--- config.mk ---
export PLATFORM = asap7
export DESIGN_NAME = noise_injector
export DESIGN_NICKNAME = d
export VERILOG_FILES = /design/src/rtl/noise_pkg.sv /design/src/rtl/noise_lfsr.sv /design/src/rtl/noise_injector.sv
export SDC_FILE = /design/constraint.sdc
export NUM_CORES = 1
export LEC_CHECK = 0
export ABC_AREA = 1
export BUFFER_PORTS_ARGS = -buffer_cell BUFx4_ASAP7_75t_R
export CORE_MARGIN = 1
export CORE_UTILIZATION = 35
export CORNER = WC
export DETAILED_ROUTE_END_ITERATION = 16
export PLACE_DENSITY = 0.66
export SYNTH_ARGS = -nofsm -noshare
export SYNTH_HDL_FRONTEND = slang
export SYNTH_SLANG_ARGS = --single-unit
--- constraint.sdc ---
# times in ps, capacitances in fF
create_clock -name clk -period 616 [get_ports clk]
set_input_delay 30.8 -clock clk [delete_from_list [all_inputs] [get_ports clk]]
set_output_delay 30.8 -clock clk [all_outputs]
set_load 1 [all_outputs]
--- src/rtl/noise_pkg.sv ---
// Shared types, constants and helpers for the audio noise injector.
package noise_pkg;

  // Run-time noise source select; the fourth encoding behaves like NOISE_OFF.
  typedef enum logic [1:0] {
    NOISE_OFF  = 2'b00,
    NOISE_SAW  = 2'b01,
    NOISE_LFSR = 2'b10
  } noise_mode_e;

  localparam logic [15:0] DEFAULT_SEED = 16'hACE1;

  // Fibonacci feedback taps (bit indices) for x^16 + x^14 + x^13 + x^11 + 1.
  localparam int TAP_0 = 15;
  localparam int TAP_1 = 13;
  localparam int TAP_2 = 12;
  localparam int TAP_3 = 10;

  // Working width of the saturating adder; callers sign-extend into it.
  localparam int SAT_W = 64;

  function automatic logic [15:0] rotl16(input logic [15:0] v, input int n);
    int k;
    k = n % 16;
    return (v << k) | (v >> (16 - k));
  endfunction

  // Signed add of two sign-extended operands, clamped to a w-bit two's
  // complement range. w must stay well below SAT_W so the raw sum cannot wrap.
  function automatic logic [SAT_W-1:0] sat_add(input logic [SAT_W-1:0] a,
                                               input logic [SAT_W-1:0] b,
                                               input int w);
    logic signed [SAT_W-1:0] s, hi, lo;
    s  = signed'(a) + signed'(b);
    hi = (64'sd1 <<< (w - 1)) - 64'sd1;
    lo = -(64'sd1 <<< (w - 1));
    if (s > hi)      return hi;
    else if (s < lo) return lo;
    else             return s;
  endfunction

endpackage

--- src/rtl/noise_lfsr.sv ---
// One channel's noise generators: a free-running sawtooth counter and a
// 16-bit Fibonacci LFSR. Both step only when advance is high.
module noise_lfsr
  import noise_pkg::*;
#(
  parameter int NOISE_W = 3,
  parameter int LFSR_W  = 16
) (
  input  logic               clk,
  input  logic               reset_n,
  input  logic               advance,
  input  logic [LFSR_W-1:0]  seed,
  output logic [NOISE_W-1:0] saw,
  output logic [LFSR_W-1:0]  lfsr
);

  logic fb;
  assign fb = lfsr[TAP_0] ^ lfsr[TAP_1] ^ lfsr[TAP_2] ^ lfsr[TAP_3];

  // Generators hold between samples so a mode switch never restarts them.
  always_ff @(posedge clk) begin
    if (!reset_n) begin
      saw  <= '0;
      lfsr <= seed;
    end else if (advance) begin
      saw  <= saw + 1'b1;
      lfsr <= {lfsr[LFSR_W-2:0], fb};
    end
  end

endmodule

--- src/rtl/noise_injector.sv ---
// Per-channel noise generation, amplitude shift and saturating mix into
// the audio sample stream. Two-stage pipeline, no backpressure.
module noise_injector
  import noise_pkg::*;
#(
  parameter int                 WIDTH    = 24,
  parameter int                 CHANNELS = 2,
  parameter int                 NOISE_W  = 3,
  parameter int                 LFSR_W   = 16,
  parameter logic [LFSR_W-1:0]  SEED     = DEFAULT_SEED
) (
  input  logic                       clk,
  input  logic                       reset_n,
  input  logic [1:0]                 mode,
  input  logic [4:0]                 level,
  input  logic                       in_valid,
  input  logic [CHANNELS*WIDTH-1:0]  in_data,
  output logic                       out_valid,
  output logic [CHANNELS*WIDTH-1:0]  out_data,
  output logic [CHANNELS*WIDTH-1:0]  noise_out
);

  localparam int MAX_LVL = WIDTH - NOISE_W;
  localparam int STAGES  = 2;

  typedef logic [CHANNELS-1:0][WIDTH-1:0] chan_vec_t;

  chan_vec_t in_vec, n_vec, s1_data, s1_noise, sum_vec, out_vec, nout_vec;
  logic [4:0] lvl;
  logic [STAGES:1] vld_pipe;

  assign in_vec = in_data;

  // Clamp the shift so the sign-extended noise can never overflow WIDTH.
  always_comb begin
    lvl = level;
    if (int'(level) > MAX_LVL) lvl = 5'(MAX_LVL);
  end

  for (genvar c = 0; c < CHANNELS; c++) begin : g_ch
    localparam logic [LFSR_W-1:0] CH_SEED = rotl16(SEED, c);

    logic [NOISE_W-1:0] saw;
    logic [LFSR_W-1:0]  lfsr_unused;
    logic [NOISE_W-1:0] raw;

    noise_lfsr #(.NOISE_W(NOISE_W), .LFSR_W(LFSR_W)) u_gen (
      .clk     (clk),
      .reset_n (reset_n),
      .advance (in_valid),
      .seed    (CH_SEED),
      .saw     (saw),
      .lfsr    (lfsr_unused)
    );

    // Raw signed noise word from the selected source; reserved mode is silent.
    always_comb begin
      raw = '0;
      case (mode)
        NOISE_SAW:  raw = saw;
        NOISE_LFSR: raw = lfsr_unused[LFSR_W-1 -: NOISE_W];
        default:    raw = '0;
      endcase
    end

    assign n_vec[c]   = {{(WIDTH-NOISE_W){raw[NOISE_W-1]}}, raw} << lvl;
    assign sum_vec[c] = WIDTH'(sat_add(SAT_W'(signed'(s1_data[c])),
                                       SAT_W'(signed'(s1_noise[c])), WIDTH));
  end

  // Valid shift register; reset drops anything in flight.
  always_ff @(posedge clk) begin
    if (!reset_n) vld_pipe <= '0;
    else          vld_pipe <= {vld_pipe[STAGES-1:1], in_valid};
  end

  // Stage 1: capture samples with noise built from this edge's mode/level.
  always_ff @(posedge clk) begin
    if (!reset_n) begin
      s1_data  <= '0;
      s1_noise <= '0;
    end else if (in_valid) begin
      s1_data  <= in_vec;
      s1_noise <= n_vec;
    end
  end

  // Stage 2: register the saturated mix; outputs hold between strobes.
  always_ff @(posedge clk) begin
    if (!reset_n) begin
      out_vec  <= '0;
      nout_vec <= '0;
    end else if (vld_pipe[1]) begin
      out_vec  <= sum_vec;
      nout_vec <= s1_noise;
    end
  end

  assign out_valid = vld_pipe[STAGES];
  assign out_data  = out_vec;
  assign noise_out = nout_vec;

endmodule

==> out/results.tsv, run 1 <==
metric	value	unit
status	finished, violations left	
failing checks	setup timing	
post-synth cell types	34	
CP arrival	731	ps
GRT Util Overall	8.05	%
H-tree levels	1	
max incr delay on CP	94	ps
routed wl M4	337	um
FF+latch count, synth	232	
CTS tree	done	
M3 wire len	2090	um
post-synthesis sequential area ratio	33.8	%
Area Overhead vs Synth	19.5	%
n_diodes	0	
WS Path Type	register to register	
clock buffer depth	3	
area of the die	672	um^2
CTS buffer count	16	
Fmax	1560	MHz
CP Cell Sequence	NOR2x1 -> BUFx3 -> OA21x2 -> AOI21x1 -> OAI21x1 -> AOI21x1 -> OAI21x1 -> AND3x1 -> NOR2x1 -> FAx1 -> NOR2x1 -> BUFx6f -> AO21x1 -> AO21x1 -> AOI221x1	
largest net degree at the start of global routing	87	
pwr/cell area	3650	mW/mm^2
Post-Synthesis Cells	1668	
Max FO, Critical Path	5	
final hold violation count	0	
fin. max-slew vios	0	
Mapped Area	200	um^2
RSZ-0062 raised after global routing	true	
net count after synthesis	1730	
Final Skew	10.1	ps
Sink Count	232	
Via density	6.72	
Worst Hold Class	primary input to register	
combinational power share	20.5	%
routed length on M2	1990	um
top_reg_cell synth	DFFHQNx1	
Worst-Margin Slew	247	ps
initial DRC count	213	
worst skew pair latency	121	ps
Worst Setup End Kind	register	
Nets	2036	
CP required	704	ps
setup_tns	-287	ps
Die X	25.9	um
Clock transition at path regs	24	ps
FP Rows	88	
Worst Hold Depth	4	
Final setup viols	22	
layout cell share with drive strength beyond 1	35.3	%
sequential share of power	44.3	%
Peak VDD IR	0.00157	V
WL/cell	2.10	um
Pleak	3140	nW
I/O pins	155	
Place WS	-38.7	ps
relative slew slack	22.8	%
Detailed Place HPWL	3510	um
CORE AREA	567	um^2
Port Buffers	154	
warning count from the yosys run	1	
Tcrit/Tclk final	104	%
Psw	0.241	mW
grt total ovfl	0	
R2R cell count	15	
Die Ht	25.9	um
DR vias	14500	
WL final	4530	um
fin area	239	um^2
CP Launch Type	register	
first-pass GRT wire length	7080	um
Starting Density	35.3	%
vias in the first global route	13700	
Period minus WS final	643	ps
Final WS setup	-27.0	ps
ys async rst share	0	%
Int Power	0.631	mW
drt drc	0	
Clk pwr share	35.2	%
Avg Cell Area, Syn	0.120	um^2
Max-Cap Viols	0	
clock root buffer master	BUFx8	
Post-DP Area	223	um^2
TritonRoute pass-1 iters	4	
GPL Wtd Cong	0.564	
critical path's most frequent cell	NOR2x1	
sw frac	27.5	%
CP max stage cell	DFFHQNx1	
Final ANT Viol Nets	0	
-- flip-flops by register name, indices dropped and copies added (netlist names) --
name	cells
s1_data	48
out_data	48
g_ch.u_gen.lfsr	32
noise_out	48
vld_pipe	2
g_ch.u_gen.saw	6
s1_noise	48
-- power by group through the flow --
stage               clock [mW]  sequential (mW)  combinational [mW]
floorplan                    0            0.398               0.128
finish                   0.308            0.387               0.179
detailed placement           0            0.398               0.168
global route             0.322            0.388               0.189
CTS                      0.311            0.387               0.179
global placement             0            0.398               0.167
-- area by class of cell --
type / instances / area [um^2]
tap: 176 / 5.13
fill: 2777 / 328
multi-input combinational: 1028 / 111
clock buffer: 22 / 6.18
clock inverter: 6 / 1.08
sequential: 232 / 67.7
timing repair buffer: 398 / 34.7
inverter: 298 / 13.3
-- stage by stage --
step           util, %  std cells  power (mW)  hold slack [ps]
6_report          42.2       2160       0.874             10.1
4_1_cts           42.1       2157       0.878             6.59
3_5_place_dp      39.4       2021       0.567             75.5
2_1_floorplan        -       1668       0.526             48.0
3_3_place_gp      39.4       2021       0.565             74.5
5_1_grt           42.2       2160       0.899             5.20
-- synthesized netlist by cell type (7+ instances only) --
master    instances  area share (%)
AND2x2           47             2.1
AND3x1           12            0.52
AO21x1          125             5.5
AO22x1           54             3.5
AOI21x1         145             8.4
AOI221x1         15             1.5
BUFx2           104             3.8
DFFHQNx1        232              34
INVx1           290             6.3
MAJx2             7            0.46
NAND2x1         182             7.9
NOR2x1          111             4.8
NOR2x2            7            0.51
OA211x2          33             1.9
OA21x2           78             4.0
OAI21x1         111             6.5
OR2x2             9            0.39
XNOR2x2          32             2.6
XOR2x2           37             3.0
-- worst max-delay path: cells and delay by family (launching register included) --
| family | cells | cell delay (ps) |
|---|---|---|
| AND/OR/NAND/NOR | 4 | 133 |
| flip-flops | 1 | 94 |
| buffers and inverters | 2 | 75 |
| AO/OA/AOI/OAI | 8 | 223 |
| adder cells (fa/ha/maj) | 1 | 84 |
-- metal layers --
metal | global-route usage, % | vias up | part of all wire, %
M1 | - | 5916 | -
M2 | 20.5 | 7862 | 44
M3 | 15.7 | 622 | 46
M4 | 1.44 | 120 | 7.4
M5 | 1.50 | 0 | 2.5
M6 | 0 | 0 | 0
M7 | 0 | - | 0
-- path summary, 6_finish.rpt --
path	start	slack [ps]	to
setup / recovery	s1_noise[3]$_SDFFE_PN0P_	-27	out_data[4]$_SDFFE_PN0P_
setup reg to reg	s1_noise[3]$_SDFFE_PN0P_	-27	out_data[4]$_SDFFE_PN0P_
hold reg to reg	g_ch[0].u_gen.lfsr[1]$_SDFFE_PN0P_	75	g_ch[0].u_gen.lfsr[1]$_SDFFE_PN0P_
hold / removal	in_data[22]	10	s1_data[22]$_SDFFE_PN0P_
-- cell families after synthesis --
family | Yosys count | share of synthesized area (%)
AND/OR/NAND/NOR | 383 | 17.4
buffers and inverters | 408 | 10.8
AO/OA/AOI/OAI | 563 | 31.5
adder cells (fa/ha/maj) | 11 | 0.866
flip-flops | 232 | 33.8
XOR/XNOR | 71 | 5.70
-- layout by cell type (no fill, tap or decap), drive strengths merged --
cell type  count
BUF          420
AOI221        15
OR3            4
AOI211         1
OAI21        111
AND3          12
NAND3          5
OR2            9
CKINVDC        2
INV          302
MAJ            7
AND2          51
XOR2          38
DFFHQN       232
FA             4
OA211         33
AOI21        145
NOR2         118
AO32           1
AO22          54
OA21          78
XNOR2         33
AO21         125
NAND2        184
-- repair_timing --
action,CTS,global route
endpoints found under the setup margin,23,23
hold buffers,102,0
pin swaps,11,1
setup buffers,6,3
resized for setup,11,5
hold endpoints to repair,64,0
gates cloned,0,1
Power figures use the tool's default switching activity.
==> inputs of run 2 (changes only) <==
- CELL_PAD_IN_SITES_DETAIL_PLACEMENT: default -> 1
- CELL_PAD_IN_SITES_GLOBAL_PLACEMENT: default -> 1
- CORE_MARGIN: 1 -> 2
- PLACE_DENSITY: 0.66 -> 0.77
==> run 2 against run 1 <==
The run still ends with setup timing unresolved; non-clock buffer count fell by 9; sequential power barely moved; critical path type unchanged; wire length rose by 12%.
==> out/results.tsv, run 2 (synthesis gave the netlist of run 1 again) <==
metric	value	unit	change
Worst setup startpoint	s1_noise[3]$_SDFFE_PN0P_		unchanged
Fin Hold WS	2.86	ps	was 10.1 ps
area of the die	780	um^2	was 672 um^2
critical path's most frequent cell	NOR2x1		unchanged
status	finished, violations left		unchanged
I/O pins	155		unchanged
Port Buffers	154		unchanged
CP max stage cell	DFFHQNx1		unchanged
setup_tns	-804	ps	was -287 ps
Die Ht	27.9	um	was 25.9 um
CP Launch Type	register		unchanged
most frequent cells in the layout	286 x INVx1, 230 x DFFHQNx1, 212 x BUFx2		was 286 x INVx1, 231 x DFFHQNx1, 220 x BUFx2
RSZ-0062 raised after global routing	true		unchanged
Post-DP Area	223	um^2	about the same
max incr delay on CP	96	ps	was 94 ps
Area Overhead vs Synth	18.8	%	was 19.5%
Layout Cells excl Fill	2148		was 2160
sequential share of power	45.9	%	was 44.3%
Final WS setup	-47.5	ps	was -27.0 ps
Detailed Place HPWL	4000	um	was 3510 um
grt total ovfl	0		unchanged
Final Skew	11.1	ps	was 10.1 ps
Crit Reg-Reg Startpoint	s1_noise[3]$_SDFFE_PN0P_		unchanged
Psw	0.238	mW	was 0.241 mW
Pleak	3100	nW	was 3140 nW
first-pass GRT wire length	7790	um	was 7080 um
GPL Wtd Cong	0.571		was 0.564
Int Power	0.604	mW	was 0.631 mW
Total Power	0.846	mW	was 0.874 mW
H-tree levels	1		unchanged
combinational power share	21.3	%	was 20.5%
failing checks	setup timing		unchanged
CP required	701	ps	was 704 ps
Via density	6.91		was 6.72
initial DRC count	189		was 213
Max FO, Critical Path	5		unchanged
Place WS	-45.5	ps	was -38.7 ps
clock buffer depth	3		unchanged
fin. max-slew vios	0		unchanged
GRT Util Overall	7.73	%	was 8.05%
relative slew slack	19.0	%	was 22.8%
Worst Setup End Kind	register		unchanged
pwr/cell area	3550	mW/mm^2	was 3650 mW/mm^2
WS Path Type	register to register		unchanged
drt drc	0		unchanged
Period minus WS final	663	ps	was 643 ps
fillcell total	3582		was 2777
commonest non-fill, non-tap cell in the layout	INVx1		unchanged
DP Cell Count	2018		was 2021
DR vias	14800		was 14500
Crit path max-delay family	compound AO/OA/AOI/OAI gates		unchanged
Final setup viols	23		was 22
vias in the first global route	14400		was 13700
largest net degree at the start of global routing	65		was 87
CTS buffer count	15		was 16
Die X	27.9	um	was 25.9 um
clock root buffer master	BUFx8		unchanged
Fmax	1510	MHz	was 1560 MHz
Clk pwr share	32.8	%	was 35.2%
Tcrit/Tclk final	108	%	was 104%
Final ANT Viol Nets	0		unchanged
crit path buf inv count	2		unchanged
TritonRoute pass-1 iters	4		unchanged
fin area	238	um^2	was 239 um^2
layout cell share with drive strength beyond 1	34.9	%	was 35.3%
Worst-Margin Slew	259	ps	was 247 ps
FP Rows	88		unchanged
Clock transition at path regs	28	ps	was 24 ps
final hold violation count	0		unchanged
WL final	5080	um	was 4530 um
CP arrival	749	ps	was 731 ps
sw frac	28.2	%	was 27.5%
worst skew pair latency	119	ps	was 121 ps
Peak VDD IR	0.00137	V	was 0.00157 V
post-layout util	42.0	%	was 42.2%
CP Cell Sequence	NOR2x1 -> BUFx3 -> OA21x2 -> AOI21x1 -> OAI21x1 -> AOI21x1 -> OAI21x1 -> AND3x1 -> NOR2x1 -> FAx1 -> NOR2x1 -> BUFx6f -> AO21x1 -> AO21x1 -> AOI221x1		unchanged
CTS tree	done		unchanged
Starting Density	35.3	%	unchanged
Nets	2026		was 2036
CORE AREA	567	um^2	unchanged
Worst Hold Class	primary input to register		unchanged
WL/cell	2.37	um	was 2.10 um
Max-Cap Viols	0		unchanged
Hold Crit Start	in_data[11]		was in_data[22]
Sink Count	232		unchanged
n_diodes	0		unchanged
run 2: cell type report:
cell class / count / area (um^2) / area share (%)
tap: 176 / 5.13 / 2.16
sequential: 232 / 67.7 / 28.4
timing repair buffer: 389 / 34.0 / 14.3
inverter: 298 / 13.3 / 5.60
clock inverter: 6 / 1.49 / 0.625
multi-input combinational: 1028 / 111 / 46.7
clock buffer: 19 / 5.21 / 2.19
run 2: timing repair:
action / 4_1_cts / 5_1_grt
pin swaps: 10 / 7
gates cloned: 0 / 1
hold buffers: 90 / 6
endpoints found under the setup margin: 23 / 35
hold endpoints to repair: 59 / 6
setup buffers: 3 / 6
gates resized for setup: 8 / 6
run 2: worst reg2reg max path, delay by kind of cell (launching register included):
kind / cells / stage delay [ps]
AOI/OAI and AO/OA: 8 / 228
and+or+nand+nor: 4 / 144
DFF: 1 / 96
adders and majority gates: 1 / 88
buffers and inverters: 2 / 76
run 2: worst paths after layout:
| path | end | cells past startpoint | slack, ps |
|---|---|---|---|
| setup / recovery | out_data[4]$_SDFFE_PN0P_ | 15 | -47 |
| setup reg to reg | out_data[4]$_SDFFE_PN0P_ | 15 | -47 |
| hold reg to reg | g_ch[0].u_gen.lfsr[8]$_SDFFE_PN0P_ | 1 | 75 |
| hold / removal | s1_data[11]$_SDFFE_PN0P_ | 3 | 3 |
run 2: per-layer routing:
metal  wire length, um  track usage [%]
M4                 395             1.62
M7                   0                0
M3                2370             15.4
M2                2160             18.9
M6                   0                0
M5                 159             1.59
run 2: power groups by stage:
stage | Combinational [mW] | Clock, mW | Sequential, mW
4_1_cts | 0.179 | 0.281 | 0.388
3_5_place_dp | 0.170 | 0 | 0.399
2_1_floorplan | 0.128 | 0 | 0.398
3_3_place_gp | 0.168 | 0 | 0.399
5_1_grt | 0.190 | 0.291 | 0.389
6_report | 0.180 | 0.277 | 0.388
==> inputs of run 3 (changes only) <==
- CTS_CLUSTER_SIZE: default -> 40
- SYNTH_HIERARCHICAL: default -> 1
- SYNTH_MINIMUM_KEEP_SIZE: default -> 0
==> run 3 against run 2 <==
The run still ends with setup timing unresolved; global-route usage barely moved; wire length increased by 1.5%; combinational power grew 15%; worst hold slack better by 6.2 ps; clock-buffer cell count grew 8; sequential power about the same; fmax is essentially flat; final cell count is 7.0% higher; design area increased by 4.5%; worst setup slack better by 0.23 ps; critical path depth up 3; critical path type unchanged; critical endpoint is now out_data[7]$_SDFFE_PN0P_; largest cell class unchanged.
==> out/results.tsv, run 3 <==
metric	value	unit	change
status	finished, violations left		unchanged
failing checks	setup timing		unchanged
post-synth cell types	40		was 34
Via density	6.66		was 6.91
FF-to-FF setup slack	-47	ps	about the same
top_reg_cell synth	DFFHQNx1		unchanged
clock buffer depth	3		unchanged
n_diodes	0		unchanged
CORE AREA	568	um^2	was 567 um^2
pwr/cell area	3620	mW/mm^2	was 3550 mW/mm^2
layout cell share with drive strength beyond 1	39.2	%	was 34.9%
Tcrit/Tclk final	108	%	about the same
Pleak	3300	nW	was 3100 nW
M3 wire len	2570	um	was 2370 um
Synth top area share	33.6	%	was 33.8%
largest family of logic cells by synthesized area	compound AO/OA/AOI/OAI gates		unchanged
Worst Hold Class	primary input to register		unchanged
Fin Hold WS	9.10	ps	was 2.86 ps
routed wl M4	347	um	was 395 um
commonest non-fill, non-tap cell in the layout	BUFx2		was INVx1
post-synthesis sequential area ratio	33.6	%	was 33.8%
Fmax	1510	MHz	about the same
FF+latch count, synth	232		unchanged
warning count from the yosys run	34		was 1
Max-Cap Viols	0		unchanged
GPL Wtd Cong	0.570		was 0.571
Max Used Layer	M5		unchanged
Sink Count	232		unchanged
Starting Density	35.4	%	was 35.3%
clock root buffer master	BUFx8		unchanged
Detailed Place HPWL	3990	um	was 4000 um
largest net degree at the start of global routing	84		was 65
most frequent cell after synthesis	INVx1		unchanged
fin. max-slew vios	0		unchanged
I/O pins	155		unchanged
Post-synth top cells	304 x INVx1, 232 x DFFHQNx1, 158 x NAND2x1		was 290 x INVx1, 232 x DFFHQNx1, 182 x NAND2x1
Die Ht	28.0	um	was 27.9 um
Final Skew	11.1	ps	about the same
RSZ-0062 raised after global routing	true		unchanged
CP arrival	753	ps	was 749 ps
Final ANT Viol Nets	0		unchanged
Worst Hold Depth	4		was 3
Nets	2174		was 2026
relative slew slack	7.18	%	was 19.0%
DR vias	15300		was 14800
CTS tree	done		unchanged
setup_tns	-1481	ps	was -804 ps
DP Cell Count	2141		was 2018
CTS buffer count	16		was 15
Layout Cells excl Fill	2298		was 2148
WL final	5160	um	was 5080 um
main area contributors after synthesis	DFFHQNx1 34%, NAND2x1 6.9%, AOI21x1 6.7%		was DFFHQNx1 34%, AOI21x1 8.4%, NAND2x1 7.9%
Peak VDD IR	0.00172	V	was 0.00137 V
Hold Crit Start	in_data[22]		was in_data[11]
drt drc	0		unchanged
vias in the first global route	15100		was 14400
final hold violation count	0		unchanged
Total Power	0.900	mW	was 0.846 mW
compound-gate portion of the synthesized area	31.8	%	was 31.5%
ys async rst share	0	%	unchanged
Final setup viols	46		was 23
Avg Cell Area, Syn	0.121	um^2	was 0.120 um^2
worst skew pair latency	123	ps	was 119 ps
Clock transition at path regs	23	ps	was 28 ps
Max FO, Critical Path	8		was 5
R2R cell count	18		was 15
WL/cell	2.24	um	was 2.37 um
CP required	705	ps	was 701 ps
TritonRoute pass-1 iters	4		unchanged
routed length on M2	2090	um	was 2160 um
H-tree levels	1		unchanged
Post-DP Area	232	um^2	was 223 um^2
Period minus WS final	663	ps	about the same
area leader, netlist	DFFHQNx1		unchanged
simple-gate portion of the synthesized area	18.1	%	was 17.4%
Final WS setup	-47.2	ps	was -47.5 ps
Mapped Area	201	um^2	was 200 um^2
worst r2r dst	out_data[7]$_SDFFE_PN0P_		was out_data[4]$_SDFFE_PN0P_
post-layout util	43.8	%	was 42.0%
fin area	249	um^2	was 238 um^2
FP Rows	88		unchanged
Crit Reg-Reg Startpoint	s1_data[3]$_SDFFE_PN0P_		was s1_noise[3]$_SDFFE_PN0P_
Die X	28.0	um	was 27.9 um
Hold Path End	s1_data[22]$_SDFFE_PN0P_		was s1_data[11]$_SDFFE_PN0P_
area of the die	783	um^2	was 780 um^2
most frequent cells in the layout	317 x BUFx2, 293 x INVx1, 231 x DFFHQNx1		was 286 x INVx1, 230 x DFFHQNx1, 212 x BUFx2
Worst Setup End Kind	register		unchanged
grt total ovfl	0		unchanged
initial DRC count	121		was 189
Post-Synthesis Cells	1668		unchanged
WS Path Type	register to register		unchanged
GRT Util Overall	7.75	%	was 7.73%
XOR/XNOR Fraction of Synth Area	3.54	%	was 5.70%
adder-cell share of the synthesized area	1.64	%	was 0.866%
Area Overhead vs Synth	23.5	%	was 18.8%
first-pass GRT wire length	7990	um	was 7790 um
Port Buffers	154		unchanged
Worst-Margin Slew	297	ps	was 259 ps
CP Launch Type	register		unchanged
Place WS	-59.5	ps	was -45.5 ps
## run 3: how the worst max path moves through the flow
stage,startpoint,endpoint,slack [ps],depth (start not counted)
after global routing,s1_data[3]$_SDFFE_PN0P_,out_data[6]$_SDFFE_PN0P_,-87,18
final,s1_data[3]$_SDFFE_PN0P_,out_data[7]$_SDFFE_PN0P_,-47,18
after CTS,s1_data[3]$_SDFFE_PN0P_,out_data[7]$_SDFFE_PN0P_,-44,18
after detailed placement,s1_noise[3]$_SDFFE_PN0P_,out_data[2]$_SDFFE_PN0P_,-59,16
after floorplan,s1_data[3]$_SDFFE_PN0P_,out_data[6]$_SDFFE_PN0P_,-82,18
after global placement,s1_noise[3]$_SDFFE_PN0P_,out_data[0]$_SDFFE_PN0P_,-47,16
## run 3: repair_timing
action,CTS,global route
pin swaps,28,12
hold endpoints to repair,58,0
setup buffers,19,9
cloned,2,1
hold buffers,100,0
endpoints found under the setup margin,46,46
resized for setup,21,6
## run 3: critical path: stages (launching register included)
cell and delay, ps:
DFFHQNx1 99, NOR2x2 29, INVx1 16, AND2x2 37, NAND2x2 16, NOR2x1 17, AOI21x1 19, NOR2x1 25
OAI21x1 19, NAND2x1 22, AND4x1 50, NOR2x1 22, FAx1 81, NOR2x1 42, INVx2 21, BUFx6f 35
OAI21x1 19, AO21x1 36, AOI221x1 23
## run 3: kinds of logic after synthesis
kind of cell | count (synthesis)
compound gates | 557
xor+xnor | 44
fa+ha+maj | 23
flops | 232
simple gates | 396
other cells | 2
buf+inv | 414
## run 3: area by class of cell
cell class                 count  area, um^2
tap                          176        5.13
clock inverter                 1      0.0729
fill                        3741         320
clock buffer                  27        6.68
multi-input combinational   1020         112
tie                           32        1.40
sequential                   232        67.7
timing repair buffer         497        42.0
inverter                     313        14.2
## run 3: routing by layer
| metal | track usage [%] | vias up |
|---|---|---|
| M6 | 0 | 0 |
| M2 | 17.6 | 8429 |
| M3 | 16.4 | 542 |
| M4 | 1.81 | 128 |
| M5 | 1.49 | 0 |
| M7 | 0 | - |
| M1 | - | 6201 |
## run 3: where the power goes
group / leakage, nW / switching [mW] / internal (mW) / total [mW]
combinational: 2530 / 0.107 / 0.0975 / 0.207
clock: 142 / 0.127 / 0.175 / 0.302
sequential: 634 / 0.0135 / 0.377 / 0.391
